## config.mk

```make
export PLATFORM = ihp-sg13g2
export DESIGN_NAME = jtkicker_obj_scan
export DESIGN_NICKNAME = d
export VERILOG_FILES = /design/src/rtl/jtkicker_obj_pkg.sv /design/src/rtl/jtkicker_obj_fifo.sv /design/src/rtl/jtkicker_obj_scan.sv
export SDC_FILE = /design/constraint.sdc
export NUM_CORES = 1
export LEC_CHECK = 0
export ABC_AREA = 0
export ABC_CLOCK_PERIOD_IN_PS = 1550
export BUFFER_PORTS_ARGS = -buffer_cell sg13g2_buf_2
export CAP_MARGIN = 20
export CORE_UTILIZATION = 53
export CTS_BUF_LIST = sg13g2_buf_8
export DETAILED_ROUTE_END_ITERATION = 12
export GPL_ROUTABILITY_DRIVEN = 0
export GPL_TIMING_DRIVEN = 0
export PLACE_DENSITY = 0.79
export RECOVER_POWER = 25
export SETUP_SLACK_MARGIN = 0.3
export SLEW_MARGIN = 30
export SYNTH_ARGS = -nofsm -noshare
export SYNTH_HDL_FRONTEND = slang
export SYNTH_SLANG_ARGS = --single-unit
```

## constraint.sdc

```tcl
create_clock -name clk -period 1.55 [get_ports clk]
set_input_delay 0.155 -clock clk [delete_from_list [all_inputs] [get_ports clk]]
set_output_delay 0.155 -clock clk [all_outputs]
set_load 0.05 [all_outputs]
```

## src/rtl/jtkicker_obj_pkg.sv

```systemverilog
// Shared definitions for the Kicker object line scanner.
// Holds the scanner state encodings, the object-table word offsets, the per-line
// draw limit and the packed draw-request entry that travels through the queue.
package jtkicker_obj_pkg;

  typedef enum logic [2:0] {
    ST_IDLE  = 3'd0,
    ST_RDY   = 3'd1,
    ST_TEST  = 3'd2,
    ST_FETCH = 3'd3,
    ST_PUSH  = 3'd4
  } obj_state_t;

  // Each table entry spans two RAM words: even = {ypos, attr}, odd = {code, xpos}
  // (high byte, low byte).
  localparam logic OFS_ATTR_YPOS = 1'b0;
  localparam logic OFS_XPOS_CODE = 1'b1;

  // Maximum draw requests per line when the limiter is built in.
  localparam int OBJ_LINE_LIMIT = 8;

  typedef struct packed {
    logic [7:0] attr;
    logic [7:0] code;
    logic [7:0] xpos;
    logic [3:0] v;
  } obj_entry_t;

  localparam int OBJ_ENTRY_W = $bits(obj_entry_t);

  // Line offset of the object relative to its top row, modulo 256, so objects
  // straddling the top of the frame wrap naturally.
  function automatic logic [7:0] obj_ydiff(input logic [7:0] vrender,
                                           input logic [7:0] ypos);
    return vrender - ypos;
  endfunction

endpackage

```

## src/rtl/jtkicker_obj_fifo.sv

```systemverilog
// Two-entry queue for object draw requests.
// Ports: i_push/i_push_dat write, i_pop removes the head, i_flush empties it,
//        o_head/o_empty/o_full describe the current state. Head is a registered slot.
// A push is accepted while full if a pop happens on the same cycle; flush wins
// over push and pop. Callers gate i_push/i_pop/i_flush with their clock enable.
module jtkicker_obj_fifo #(
  parameter int W = 28
) (
  input  logic         clk,
  input  logic         rst_n,
  input  logic         i_flush,
  input  logic         i_push,
  input  logic [W-1:0] i_push_dat,
  input  logic         i_pop,
  output logic         o_full,
  output logic         o_empty,
  output logic [W-1:0] o_head
);

  logic [W-1:0] r_mem [2];
  logic         r_wptr;
  logic         r_rptr;
  logic [1:0]   r_cnt;

  logic w_pop_ok;
  logic w_push_ok;

  assign o_empty   = (r_cnt == 2'd0);
  assign o_full    = (r_cnt == 2'd2);
  assign o_head    = r_mem[r_rptr];
  assign w_pop_ok  = i_pop & ~o_empty;
  // When full, the slot being written is the one being popped this cycle.
  assign w_push_ok = i_push & (~o_full | w_pop_ok);

  always_ff @(posedge clk or negedge rst_n) begin
    if (!rst_n) begin
      r_mem[0] <= '0;
      r_mem[1] <= '0;
      r_wptr   <= 1'b0;
      r_rptr   <= 1'b0;
      r_cnt    <= 2'd0;
    end else if (i_flush) begin
      r_wptr <= 1'b0;
      r_rptr <= 1'b0;
      r_cnt  <= 2'd0;
    end else begin
      if (w_push_ok) begin
        r_mem[r_wptr] <= i_push_dat;
        r_wptr        <= ~r_wptr;
      end
      if (w_pop_ok) begin
        r_rptr <= ~r_rptr;
      end
      r_cnt <= r_cnt + 2'(w_push_ok) - 2'(w_pop_ok);
    end
  end

endmodule

```

## src/rtl/jtkicker_obj_scan.sv

```systemverilog
// Object line scanner: walks the object table once per line, queues the objects
// that cover the line being rendered and hands them out on a valid/ready channel.
// Ports: clk/rst_n/cen2; hinit + vrender start a line; scan_addr/low_dout/hi_dout
//        read the object RAM; dr_* is the draw request channel; busy, ovf status.
// Build option: JTKICKER_OBJ_LIMIT_EN caps requests per line and drives ovf;
// without it there is no cap and ovf is constant 0.
module jtkicker_obj_scan
  import jtkicker_obj_pkg::*;
#(
  parameter int OBJMAX = 32,
  parameter int OBJH   = 16
) (
  input  logic       clk,
  input  logic       rst_n,
  input  logic       cen2,
  input  logic       hinit,
  input  logic [7:0] vrender,
  output logic [5:0] scan_addr,
  input  logic [7:0] low_dout,
  input  logic [7:0] hi_dout,
  output logic       dr_valid,
  input  logic       dr_ready,
  output logic [7:0] dr_attr,
  output logic [7:0] dr_code,
  output logic [7:0] dr_xpos,
  output logic [3:0] dr_v,
  output logic       busy,
  output logic       ovf
);

  // The 6-bit address leaves 5 bits of entry index; the final index is
  // truncated to that width.
  localparam logic [4:0] LAST_IDX = 5'(OBJMAX - 1);

  obj_state_t r_state;
  logic [5:0] r_scan_addr;
  logic       r_hinit_d;
  logic       r_hflag;
  logic       r_wait;
  logic [7:0] r_attr;
  logic [7:0] r_xpos;
  logic [7:0] r_code;
  logic [3:0] r_v;

  logic       w_hinit_rise;
  logic       w_hit;
  logic [7:0] w_ydiff;
  logic       w_in_zone;
  logic       w_limit_hit;
  logic       w_take;
  logic       w_last;
  logic [4:0] w_next_idx;
  logic       w_fifo_full;
  logic       w_fifo_empty;
  logic       w_can_push;
  logic       w_push;
  logic       w_pop;
  logic       w_flush;
  obj_entry_t w_push_dat;
  obj_entry_t w_head;

  // hinit may be shorter than a cen2 period: its rising edge is remembered
  // until the next enabled cycle, and also acted on directly if that cycle is
  // enabled, so a pulse of any width starts exactly one scan.
  assign w_hinit_rise = hinit & ~r_hinit_d;
  assign w_hit        = w_hinit_rise | r_hflag;

  always_ff @(posedge clk or negedge rst_n) begin
    if (!rst_n) begin
      r_hinit_d <= 1'b0;
      r_hflag   <= 1'b0;
    end else begin
      r_hinit_d <= hinit;
      if (cen2) begin
        r_hflag <= 1'b0;
      end else if (w_hinit_rise) begin
        r_hflag <= 1'b1;
      end
    end
  end

  assign w_ydiff    = obj_ydiff(vrender, hi_dout);
  assign w_in_zone  = (w_ydiff < 8'(OBJH));
  assign w_take     = w_in_zone & ~w_limit_hit;
  assign w_last     = (r_scan_addr[5:1] == LAST_IDX);
  assign w_next_idx = r_scan_addr[5:1] + 5'd1;

  // Full implies non-empty, so a ready sink always frees a slot this cycle.
  assign w_can_push = ~w_fifo_full | dr_ready;
  assign w_push     = cen2 & ~w_hit & (r_state == ST_PUSH) & w_can_push;
  assign w_pop      = cen2 & dr_ready;
  assign w_flush    = cen2 & w_hit & (r_state != ST_IDLE);

  assign w_push_dat = '{attr: r_attr, code: r_code, xpos: r_xpos, v: r_v};

`ifdef JTKICKER_OBJ_LIMIT_EN
  logic [3:0] r_line_cnt;
  logic       r_ovf;

  assign w_limit_hit = (r_line_cnt >= 4'(OBJ_LINE_LIMIT));
  assign ovf         = r_ovf;

  always_ff @(posedge clk or negedge rst_n) begin
    if (!rst_n) begin
      r_line_cnt <= 4'd0;
      r_ovf      <= 1'b0;
    end else if (cen2) begin
      if (w_hit) begin
        r_line_cnt <= 4'd0;
        r_ovf      <= 1'b0;
      end else begin
        if (w_push) begin
          r_line_cnt <= r_line_cnt + 4'd1;
        end
        // An in-zone entry found after the cap is skipped but flagged.
        if (r_state == ST_TEST && w_in_zone && w_limit_hit) begin
          r_ovf <= 1'b1;
        end
      end
    end
  end
`else
  assign w_limit_hit = 1'b0;
  assign ovf         = 1'b0;
`endif

  always_ff @(posedge clk or negedge rst_n) begin
    if (!rst_n) begin
      r_state     <= ST_IDLE;
      r_scan_addr <= 6'd0;
      r_wait      <= 1'b0;
      r_attr      <= 8'd0;
      r_xpos      <= 8'd0;
      r_code      <= 8'd0;
      r_v         <= 4'd0;
    end else if (cen2) begin
      if (w_hit) begin
        // Line start, or abort of a scan in progress: restart at entry 0.
        r_scan_addr <= 6'd0;
        r_wait      <= 1'b0;
        r_state     <= ST_RDY;
      end else begin
        case (r_state)
          ST_IDLE: begin
            r_state <= ST_IDLE;
          end
          ST_RDY: begin
            // RAM registers the new address during this cycle.
            r_state <= ST_TEST;
          end
          ST_TEST: begin
            if (w_take) begin
              r_attr      <= low_dout;
              r_v         <= w_ydiff[3:0];
              r_scan_addr <= {r_scan_addr[5:1], OFS_XPOS_CODE};
              r_wait      <= 1'b1;
              r_state     <= ST_FETCH;
            end else if (w_last) begin
              r_state <= ST_IDLE;
            end else begin
              r_scan_addr <= {w_next_idx, OFS_ATTR_YPOS};
              r_state     <= ST_RDY;
            end
          end
          ST_FETCH: begin
            // First cycle lets the RAM pick up the odd address; the second
            // captures the odd word.
            if (r_wait) begin
              r_wait <= 1'b0;
            end else begin
              r_xpos  <= low_dout;
              r_code  <= hi_dout;
              r_state <= ST_PUSH;
            end
          end
          ST_PUSH: begin
            if (w_can_push) begin
              if (w_last) begin
                r_state <= ST_IDLE;
              end else begin
                r_scan_addr <= {w_next_idx, OFS_ATTR_YPOS};
                r_state     <= ST_RDY;
              end
            end
          end
          default: begin
            r_state <= ST_IDLE;
          end
        endcase
      end
    end
  end

  jtkicker_obj_fifo #(
    .W(OBJ_ENTRY_W)
  ) u_fifo (
    .clk        (clk),
    .rst_n      (rst_n),
    .i_flush    (w_flush),
    .i_push     (w_push),
    .i_push_dat (w_push_dat),
    .i_pop      (w_pop),
    .o_full     (w_fifo_full),
    .o_empty    (w_fifo_empty),
    .o_head     (w_head)
  );

  assign scan_addr = r_scan_addr;
  assign dr_valid  = ~w_fifo_empty;
  assign dr_attr   = w_head.attr;
  assign dr_code   = w_head.code;
  assign dr_xpos   = w_head.xpos;
  assign dr_v      = w_head.v;
  assign busy      = (r_state != ST_IDLE) | ~w_fifo_empty;

endmodule
```

# Word level (Yosys, flattened, before mapping)

Cells that the tools add are included.

Word-level logic and storage cells: 98
Bits of input ports: 29
Output and inout bits: 37
Register bits: 100

Multiplexer cells: 27
$add $sub $neg: 4
Eq/ne operators: 10
$lt $le $gt $ge: 4
Bitwise logic cells: 23
Reduce and logical (&&, ||, !) cells: 15

Operators with widths:

| kind                | number |
|---|---|
| $mux 28             | 4 |
| $bwmux 56           | 1 |
| $demux 28 s1        | 1 |
| $mux 6              | 4 |
| $ne 3x3->1 const B  | 4 |
| $pmux 3 s4          | 1 |
| $pmux 6 s2          | 1 |
| $reduce_and 4->1    | 3 |
| $and 1x1->1         | 9 |
| $mux 1              | 9 |
| $mux 3              | 3 |
| $reduce_and 3->1    | 3 |
| $reduce_bool 3->1   | 3 |
| $lt 8x5->1 const B  | 1 |
| $not 1->1           | 8 |
| $sub 8x8->8         | 1 |
| $eq 3x2->1 const B  | 2 |
| $reduce_bool 2->1   | 3 |
| $add 5x1->5 const B | 1 |
| $eq 5x5->1 const B  | 1 |
| $ge 2x2->1 const B  | 2 |
| $mux 2              | 2 |
| $not 1->2           | 2 |
| $or 1x1->1          | 4 |
| 10 further kinds    | 10 |

# Logic depth before layout (Yosys ltp)

Gate-level depths: netlist of run 1.

Depth after elaboration: 11
Mapped depth: 10
Gate-level depth less buffers: 8

# Hierarchy

Synthesis of run 1 repeated with hierarchy kept, for this count alone.

Cells, all modules: 379
Area total of the unflattened synthesis: 8689.1 sq um

By module, submodules not included:

| module            | times used | cells each | area each (sq um) | seq. area each (sq um) |
|---|---|---|---|---|
| jtkicker_obj_fifo | 1          | 177        | 4931.5            | 2939.3 |
| jtkicker_obj_scan | 1          | 202        | 3757.6            | 1959.6 |

# Least setup slack after synthesis of run 1

Ideal clock, no wire load.

Path kind: input port to flip-flop
Start point: input vrender[0]
End point: register r_v[3]
Path buffers: 1
Data required time: 1428 ps
Data arrival time: 1508 ps
Cell stages on the path: 9
Path slack: -80 ps
Library setup time: 122 ps
Cells stage by stage: nand2b_2 -> a221oi_1 -> o21ai_1 -> a21o_1 -> a22oi_1 -> nor3_2 -> nor4_2 -> buf_8 -> mux2_1

Word-level cells in the longest chain between the ends: 3

Ends and longest elaborated chain:

| item                       | RTL line                 | RTL |
|---|---|---|
| start, declared            | jtkicker_obj_scan.sv:17  | `input logic [7:0] vrender,` |
| $sub 8x8->8 (*)            | jtkicker_obj_pkg.sv:35   | `return vrender - ypos;` |
| $lt 8x5->1                 | jtkicker_obj_scan.sv:83  | `assign w_in_zone = (w_ydiff < 8'(OBJH));` |
| $reduce_and 4->1 (no line) | n/a                      |  |
| end signal, assigned       | jtkicker_obj_scan.sv:154 | `r_v <= w_ydiff[3:0];` |
| end, declared              | jtkicker_obj_scan.sv:43  | `logic [3:0] r_v;` |

Every way passes the cells marked *; elsewhere a longest branch is shown, timed or not.
A chain may end at the register's enable or synchronous reset.

# Worst setup path after layout of run 1

Start point: input vrender[0]
End point: register r_attr[1]

Word-level cells in the longest chain between the ends: 3

Ends and longest elaborated chain:

| item                       | RTL line                 | RTL |
|---|---|---|
| $sub 8x8->8                | jtkicker_obj_pkg.sv:35   |  |
| $lt 8x5->1                 | jtkicker_obj_scan.sv:83  |  |
| $reduce_and 4->1 (no line) | n/a                      |  |
| end signal, assigned       | jtkicker_obj_scan.sv:153 | `r_attr <= low_dout;` |
| end, declared              | jtkicker_obj_scan.sv:40  | `logic [7:0] r_attr;` |

Every way passes these cells.

==> flow_summary.toml, run 1 <==
[die]
tap_cells = 0
core-area_um2 = 15810
die_y_um = 162.3
initial_core_util_pct = 54.35
die_area_um2 = 26350
io_pins = 66
die_w_um = 162.3
fp-row-count = 33

[setup_path]
crit_type = "in2reg"
cp_cell_sequence = "buf_16, nand2b_2, a221oi_1, buf_2, buf_1, o21ai_1, a21o_1, a22oi_1, nor3_2, nor4_2, buf_8, buf_8, mux2_1"
cp_max_fo = 3
worst_setup_path_end_kind = "flip-flop"
critical-path-top-delay-family = "buffers and inverters"
worstPathRequired_ns = 1.66
crit_top_cell = "buf_8"
r2r-start = "r_state[1]$_DFFE_PN0P_"
rr_worst_depth = 11
cp_slowest_cell = "nor4_2"
reg2reg_to = "r_attr[1]$_DFFE_PN0P_"
worstPathArrival_ns = 1.67
max_stage_delay_ns = 0.22
cp.depth = 13
critPathBufInv = 5
startpoint_type = "input port"
worst-r2r-setup-slack_ns = 0.02

[place]
dp_hpwl_um = 11820
portBuffers = 62
place_worst_setup_slack_ns = -0.7774
dpl-instance-area_um2 = 9458
place_inst = 477

[route]
drt_iter0_markers = 250
postRouteAntennaNets = 0
route.detailed.drc = 0
routed_wl_um = 17920
via_count = 3660
wl_per_cell_um = 31.55
via_per_inst = 6.444
first_pass_iters = 5

[final_layout]
drive_gt1_share_pct = 30.28
instances_no_fill = 568
final_nets = 587
area_delta_synth_final_pct = 38.31
antennaDiodeCount = 0
finalInstanceArea_um2 = 11880

[run_status]
failed_checks = "max-fanout violations, negative setup slack"
outcome = "finished, violations left"

[clocking]
cts_num_sinks = 100
cts_tree = "built"
cts_buffers = 17
h-tree-depth = 4
root_buffer = "buf_8"
clk_latency_ns = 0.23
clk_pin_slew_ns = 0.03
clock_path_buffers = 2

[power]
power_density_nw_per_um2 = 700.8
max-vdd-ir-drop_v = 0.02195
p_leak_nw = 374.7

[timing]
worst_slack_ns = -0.008977
fin_skew_ns = 0.008948
hold_viol_final = 0
drv_slew = 0
rsz0062_at_grt = "true"
finalCriticalPeriod_ns = 1.559
tightest_slew_ns = 0.2522
clock.fmax_mhz = 641.4
setup_violations = 9
tns_ns = -0.04797
whs_ns = 0.04431
period_share_pct = 100.6
fanout_violations = 1
relSlewSlack_pct = 89.94

[logic_synthesis]
ys_seq_elements = 100
syn-cell-area_um2 = 8591
synth_compound_area_share_pct = 5.575
synth_comb_area_leader = "multiplexers"
syn-instance-count = 384
synth_warnings = 1
synthMuxAreaShare_pct = 23.95
ys_types = 34
synthSimpleGateAreaFrac_pct = 8.511
synth_nets = 413
synth-xor-area-share_pct = 2.027
yosysSeqAreaShare_pct = 57.02
synth_flop_cell = "dfrbpq_1"
post_synth.cell_area_avg_um2 = 22.37

[global_route]
grt.metal4_usage_pct = 0.1208
metal2_usage_pct = 23.83
grt_pass1_wl_um = 25880
metal3_usage_pct = 12.74
grt_overflow = 0
grt_max_degree = 17
antenna_found_initial = 0
grt_pass1_vias = 3625
busiest_layer = "Metal2"
grt_usage_pct = 8.843

[flow_run]
maxCapViolations = 0

[worst_hold_path]
holdPathStages = 1
hold_class = "in2reg"
min_to = "r_hinit_d$_DFF_PN0_"
worstHoldStart = "hinit"
## report_power, final
part | internal, mW | switching (mW) | total, mW
registers | 4.45 | 0.331 | 4.78
logic | 1.02 | 1.04 | 2.06
clock network | 0.823 | 0.662 | 1.49
## layout make-up
type	count	area, um2
Buffer	19	415.5
Clock buffer	17	401.0
Clock inverter	12	65.32
Fill cell	574	3925
Inverter	16	92.53
Multi-Input combinational cell	248	3569
Sequential cell	100	4906
Tie cell	1	7.258
Timing Repair Buffer	155	2426
## worst register-to-register path, delay by kind of cell, from the launching register on
| family | cells | stage delay, ns |
|---|---|---|
| AND/OR/NAND/NOR | 3 | 0.45 |
| AO/OA/AOI/OAI | 2 | 0.19 |
| flip-flops | 1 | 0.18 |
| multiplexers | 1 | 0.16 |
| buffers and inverters | 5 | 0.43 |
## synth_stat cells, types with 3 or more instances
master / number / area [um2]
mux2_2: 4 / 79.83
xnor2_1: 8 / 116.1
nor2b_1: 7 / 63.50
nand2b_1: 7 / 63.50
mux2_1: 109 / 1978
nand3b_1: 3 / 38.10
and2_1: 6 / 54.43
a21oi_1: 16 / 145.2
inv_1: 16 / 87.09
a221oi_1: 5 / 72.58
nor4_1: 3 / 32.66
o21ai_1: 15 / 136.1
a21o_1: 7 / 88.91
buf_1: 17 / 123.4
nand2_1: 13 / 94.35
nor2_1: 14 / 101.6
nand3_1: 5 / 45.36
nor3_1: 6 / 54.43
dfrbpq_1: 100 / 4899
xor2_1: 4 / 58.06
## how the worst max path moves through the flow
stage | from | to | slack [ns]
global route | r_state[1]$_DFFE_PN0P_ | r_v[0]$_DFFE_PN0P_ | -0.07
CTS | vrender[1] | r_attr[4]$_DFFE_PN0P_ | 0.04
global placement | vrender[0] | r_attr[2]$_DFFE_PN0P_ | -0.44
floorplan | vrender[0] | r_v[3]$_DFFE_PN0P_ | -0.08
finish | vrender[0] | r_attr[1]$_DFFE_PN0P_ | -0.009
detailed placement | vrender[0] | r_attr[3]$_DFFE_PN0P_ | -0.78
## state kept, by name, summed over array words and instances, names as in the netlist
name / flops
r_state: 3
r_xpos: 8
u_fifo.r_mem: 56
scan_addr: 6
r_v: 4
r_hinit_d: 1
r_wait: 1
r_code: 8
r_attr: 8
r_hflag: 1
u_fifo.r_cnt: 2
u_fifo.r_wptr: 1
u_fifo.r_rptr: 1
## metrics by stage
step | power (mW) | util (%)
2_1_floorplan | 5.936 | -
4_1_cts | 8.113 | 69.61
3_3_place_gp | 6.395 | 58.41
3_5_place_dp | 6.489 | 59.84
5_1_grt | 8.628 | 75.17
6_report | 8.327 | 75.17
## cells in the final DEF (no fill, tap or decap), drive strengths merged, types with 3 or more instances in the layout
| cell | Yosys | routed |
|---|---|---|
| a21o | 7 | 7 |
| a21oi | 17 | 17 |
| a221oi | 5 | 5 |
| and2 | 6 | 6 |
| buf | 19 | 191 |
| dfrbpq | 100 | 100 |
| inv | 16 | 28 |
| mux2 | 113 | 113 |
| nand2 | 13 | 13 |
| nand2b | 8 | 8 |
| nand3 | 5 | 5 |
| nand3b | 3 | 3 |
| nor2 | 15 | 15 |
| nor2b | 7 | 7 |
| nor3 | 8 | 8 |
| nor4 | 5 | 5 |
| o21ai | 15 | 15 |
| xnor2 | 8 | 8 |
| xor2 | 4 | 4 |
## routing by layer
metal	vias up	routed length, um
Metal1	1796	-
Metal2	1706	9815
Metal3	156	7190
Metal4	2	894
Metal5	-	19
## logic make-up after synthesis
logic type                count (synthesis)
AOI/OAI and AO/OA                        46
xor gates and xnor gates                 12
buffers and inverters                    35
DFF                                     100
muxes                                   113
other                                     1
and+or+nand+nor                          77
## what timing repair did
| action | in CTS | in global routing |
|---|---|---|
| setup endpoints to repair | 115 | 105 |
| pin swaps | 10 | 22 |
| hold endpoints to repair | 0 | 0 |
| gates resized for setup | 98 | 61 |
| hold buffers | 0 | 0 |
| setup buffers | 37 | 25 |
Power figures use the tool's default switching activity.
==> run 2: changes to the inputs <==
--- a/config.mk
+++ b/config.mk
@@ -14,7 +14,7 @@
 export DETAILED_ROUTE_END_ITERATION = 12
 export GPL_ROUTABILITY_DRIVEN = 0
 export GPL_TIMING_DRIVEN = 0
-export PLACE_DENSITY = 0.79
+export PLACE_DENSITY = 0.86
 export RECOVER_POWER = 25
 export SETUP_SLACK_MARGIN = 0.3
 export SLEW_MARGIN = 30
==> flow_summary.toml, run 2 (synthesized netlist as in run 1, its figures left out) <==
[run_status]
outcome = "finished, violations left"
failed_checks = "max-fanout violations, negative setup slack"

[flow_run]
maxCapViolations = 0

[route]
drt_iter0_markers = 289
dr_wl_metal3_um = 7641
via_per_inst = 6.718
via_count = 3782
dr_wl_metal4_um = 1147
postRouteAntennaNets = 0
wl_per_cell_um = 34.71
first_pass_iters = 4
wl_metal2_um = 10700
route.detailed.drc = 0
routed_wl_um = 19540

[power]
p_leak_nw = 377.4
p_comb_share_pct = 24.8
max-vdd-ir-drop_v = 0.007470
p_int_mw = 6.281
clock_power_share_pct = 17.8
p_switching_mw = 2.093
seqPwrFrac_pct = 57.3
switching_share_pct = 25.00
power_density_nw_per_um2 = 708.0

[clocking]
cts_num_sinks = 100
h-tree-depth = 4
clk_latency_ns = 0.23
root_buffer = "buf_8"
cts_tree = "built"
clock_path_buffers = 2
clk_pin_slew_ns = 0.03
cts_buffers = 17

[worst_hold_path]
hold_class = "in2reg"
min_to = "r_hinit_d$_DFF_PN0_"
worstHoldStart = "hinit"
holdPathStages = 1

[place]
portBuffers = 62
place_worst_setup_slack_ns = -0.7310
place_inst = 476
dp_hpwl_um = 11990

[setup_path]
worst_setup_path_end_kind = "flip-flop"
r2r-start = "r_state[1]$_DFFE_PN0P_"
critPathBufInv = 5
worstPathRequired_ns = 1.65
startpoint_type = "input port"
cp_cell_sequence = "buf_16, nand2b_2, buf_1, a21oi_2, a21oi_2, or4_1, nand3_1, nand3b_1, nor4_2, buf_2, buf_8, buf_16, mux2_1"
cp_slowest_cell = "or4_1"
max_stage_delay_ns = 0.23
reg2reg_to = "r_attr[4]$_DFFE_PN0P_"
cp_max_fo = 7
worstPathArrival_ns = 1.77
crit_type = "in2reg"
critical-path-top-delay-family = "simple AND/OR/NAND/NOR gates"
rr_worst_depth = 11
worst-r2r-setup-slack_ns = 0.02

[die]
die_w_um = 162.3
tap_cells = 0
die_area_um2 = 26350
initial_core_util_pct = 54.35
io_pins = 66
core-area_um2 = 15810
die_y_um = 162.3
fp-row-count = 33

[final_layout]
largest_register_ffs = 56
area_delta_synth_final_pct = 37.68
largest-register = "u_fifo.r_mem"
final_cell_mix = "mux2_1, dfrbpq_1, buf_2, buf_1, buf_8"
final_nets = 582
instances_no_fill = 563
antennaDiodeCount = 0
drive_gt1_share_pct = 30.37
layout_commonest_cell = "mux2_1"
fillCellCount = 572

[timing]
drv_slew = 0
clock.fmax_mhz = 599.4
whs_ns = 0.04249
relSlewSlack_pct = 88.92
worst_slack_ns = -0.1183
rsz0062_at_grt = "true"
tightest_slew_ns = 0.2778
setup_violations = 14
fin_skew_ns = 0.004017
hold_viol_final = 0
fanout_violations = 1
period_share_pct = 107.6
finalCriticalPeriod_ns = 1.668

[global_route]
grt_overflow = 0
antenna_found_initial = 0
grt_pass1_wl_um = 28640
grt_pass1_vias = 3834
grt_max_degree = 17
grt_usage_pct = 9.759
run 2: power groups by stage:
stage	registers [mW]	clock network (mW)	logic, mW
2_1_floorplan	4.74	0	1.19
3_3_place_gp	4.75	0	1.64
3_5_place_dp	4.79	0	1.70
4_1_cts	4.76	1.49	1.92
5_1_grt	4.86	1.60	2.21
6_report	4.80	1.49	2.08
run 2: final cells by class:
cell class / count / area [um2] / share of cell area (%)
flip-flops and latches: 100 / 4906 / 41.48
multi-input cells: 248 / 3556 / 30.07
repair buffers: 150 / 2364 / 19.99
plain buffers: 19 / 439.1 / 3.712
clock buffers: 17 / 401.0 / 3.390
inverters: 16 / 88.91 / 0.7516
clock inverters: 12 / 65.32 / 0.5522
tie cells: 1 / 7.258 / 0.06136
run 2: what timing repair did:
item                                    4_1_cts  5_1_grt
hold endpoints to repair                      0        0
setup buffers                                37       21
pin swaps                                    14       20
endpoints found under the setup margin      116      122
hold buffers                                  0        0
gates resized for setup                     118       44
run 2: worst register-to-register path: stages, from the launching register on:
cell	delay [ns]
dfrbpq_2	0.19
nand2b_2	0.13
buf_1	0.09
o21ai_1	0.09
nand2_1	0.08
a21oi_2	0.11
inv_1	0.08
nor4_2	0.16
buf_2	0.13
buf_8	0.09
buf_16	0.08
mux2_1	0.18
run 2: worst max path at each step:
stage | startpoint | endpoint | cells past startpoint
floorplan | vrender[0] | r_v[3]$_DFFE_PN0P_ | 9
global placement | vrender[0] | r_attr[1]$_DFFE_PN0P_ | 10
detailed placement | vrender[0] | r_attr[7]$_DFFE_PN0P_ | 11
CTS | vrender[1] | r_v[2]$_DFFE_PN0P_ | 12
global route | vrender[0] | r_attr[4]$_DFFE_PN0P_ | 13
finish | vrender[0] | r_attr[4]$_DFFE_PN0P_ | 13
run 2: metrics by stage:
step | setup TNS, ns | power, mW | cell area, um2 | utilization, %
4_1_cts | -0.2494 | 8.165 | 11280 | 71.34
3_3_place_gp | -6.807 | 6.388 | 9233 | 58.41
6_report | -1.205 | 8.374 | 11830 | 74.83
2_1_floorplan | -0.5994 | 5.936 | 8671 | -
3_5_place_dp | -22.93 | 6.488 | 9451 | 59.79
5_1_grt | -2.046 | 8.669 | 11830 | 74.83
run 2: metal layers:
metal   track usage, %  up-vias  share of wire (%)
Metal5               0        -               0.25
Metal4         0.08627        5                5.9
Metal3           13.99      141                 39
Metal2           26.43     1849                 55
Metal1               -     1787                  -
==> run 3: changes to the inputs <==
--- a/config.mk
+++ b/config.mk
@@ -9,6 +9,7 @@
 export ABC_CLOCK_PERIOD_IN_PS = 1550
 export BUFFER_PORTS_ARGS = -buffer_cell sg13g2_buf_2
 export CAP_MARGIN = 20
+export CORE_MARGIN = 20
 export CORE_UTILIZATION = 53
 export CTS_BUF_LIST = sg13g2_buf_8
 export DETAILED_ROUTE_END_ITERATION = 12
==> flow_summary.toml, run 3 (synthesized netlist as in run 1, its figures left out) <==
[power]
p_leak_nw = 351.8
max-vdd-ir-drop_v = 0.01374
fin_total_pwr_mw = 8.291
power_density_nw_per_um2 = 708.5

[final_layout]
antennaDiodeCount = 0
fillCellCount = 549
layout_commonest_cell = "mux2_1"
instances_no_fill = 565
largest_register_ffs = 56
area_delta_synth_final_pct = 36.20
final_nets = 584
drive_gt1_share_pct = 27.96
largest-register = "u_fifo.r_mem"
final_cell_mix = "mux2_1, dfrbpq_1, buf_2, buf_1, buf_8"

[route]
postRouteAntennaNets = 0
routed_wl_um = 18860
via_count = 3747
via_per_inst = 6.632
first_pass_iters = 4
wl_per_cell_um = 33.37
route.detailed.drc = 0
drt_iter0_markers = 239

[setup_path]
cp_max_fo = 4
r2r-start = "u_fifo.r_cnt[1]$_DFF_PN0_"
worst_setup_path_end_kind = "flip-flop"
worstSetupStartpoint = "vrender[0]"
startpoint_type = "input port"
cp_cell_sequence = "buf_16, nand2b_2, a221oi_1, nor2_2, nor3_2, a21o_1, nand3b_1, nor4_2, buf_1, buf_8, mux2_2"
worstPathArrival_ns = 1.67
crit_type = "in2reg"
cp_slowest_cell = "nor4_2"
worstPathRequired_ns = 1.66
max_stage_delay_ns = 0.23

[global_route]
grt_pass1_wl_um = 27060
grt_usage_pct = 8.588
antenna_found_initial = 0
grt_overflow = 0
grt_max_degree = 17
grt_pass1_vias = 3769

[timing]
worst_slack_ns = -0.01451
fin_skew_ns = 0.004198
period_share_pct = 100.9
clock.fmax_mhz = 639.2
fanout_violations = 1
tns_ns = -0.05666
tightest_slew_ns = 0.2916
hold_viol_final = 0
rsz0062_at_grt = "true"
drv_slew = 0
setup_violations = 5
finalCriticalPeriod_ns = 1.565
relSlewSlack_pct = 88.37

[place]
portBuffers = 62
dp_hpwl_um = 12110
place_inst = 475
place_worst_setup_slack_ns = -0.8123

[clocking]
h-tree-depth = 4
cts_buffers = 17
root_buffer = "buf_8"
cts_num_sinks = 100
clk_latency_ns = 0.23
cts_hold_buf = 0
clk_pin_slew_ns = 0.03
cts_tree = "built"
clock_path_buffers = 2

[run_status]
failed_checks = "max-fanout violations, negative setup slack"
outcome = "finished, violations left"

[die]
die_area_um2 = 27990
initial_core_util_pct = 56.05
io_pins = 66
die_w_um = 167.3
core-area_um2 = 15330
tap_cells = 0
fp-row-count = 32
die_y_um = 167.3

[worst_hold_path]
worstHoldStart = "hinit"
hold_class = "in2reg"

[flow_run]
maxCapViolations = 0
## run 3: power by group
group	internal, mW	switching, mW	total [mW]
clock	0.823	0.659	1.48
combinational	0.971	1.06	2.03
sequential	4.45	0.333	4.78
## run 3: final timing paths
path,to,slack (ns),cells past startpoint
worst min register to register,r_state[2]$_DFFE_PN0P_,0.30,2
worst max register to register,r_v[0]$_DFFE_PN0P_,0.04,10
worst min-delay path,r_hinit_d$_DFF_PN0_,0.03,1
max in group asynchronous,u_fifo.r_rptr$_DFFE_PN0P_,0.68,4
min in group asynchronous,u_fifo.r_cnt[1]$_DFF_PN0_,0.28,2
worst max-delay path,r_v[0]$_DFFE_PN0P_,-0.01,11
## run 3: critical path: cells and delay by family
family | cells | cell delay, ns
muxes | 1 | 0.17
buffers and inverters | 3 | 0.28
AOI/OAI and AO/OA | 2 | 0.37
and+or+nand+nor | 5 | 0.70
## run 3: metrics by stage
| stage | util (%) | hold slack (ns) | cell area (um2) |
|---|---|---|---|
| finish | 76.34 | 0.03294 | 11700 |
| global route | 76.34 | 0.01280 | 11700 |
| CTS | 72.11 | 0.01957 | 11050 |
| detailed placement | 61.61 | 0.2608 | 9444 |
| global placement | 60.24 | 0.2595 | 9233 |
| floorplan | - | 0.1872 | 8671 |
## run 3: final cells by class
cell class              instances  area, um2  share of cell area, %
clock inverters                12      65.32                 0.5582
inverters                      16      88.91                 0.7598
flip-flops and latches        100       4906                  41.93
plain buffers                  19      415.5                  3.551
multi-input cells             248       3509                  29.99
clock buffers                  17      401.0                  3.427
tie cells                       1      7.258                0.06202
repair buffers                152       2308                  19.72
## run 3: timing repair
action | CTS | global route
resized for setup | 100 | 44
pin swaps | 14 | 15
hold endpoints to repair | 0 | 0
setup buffers | 40 | 21
setup endpoints to repair | 114 | 104
## run 3: metal layers
layer	wire length, um	track usage [%]	up-vias	part of all wire [%]
Metal5	0	0	-	0
Metal4	603	0	0	3.2
Metal3	7556	12.62	117	40
Metal2	10700	22.95	1834	57
Metal1	-	-	1796	-
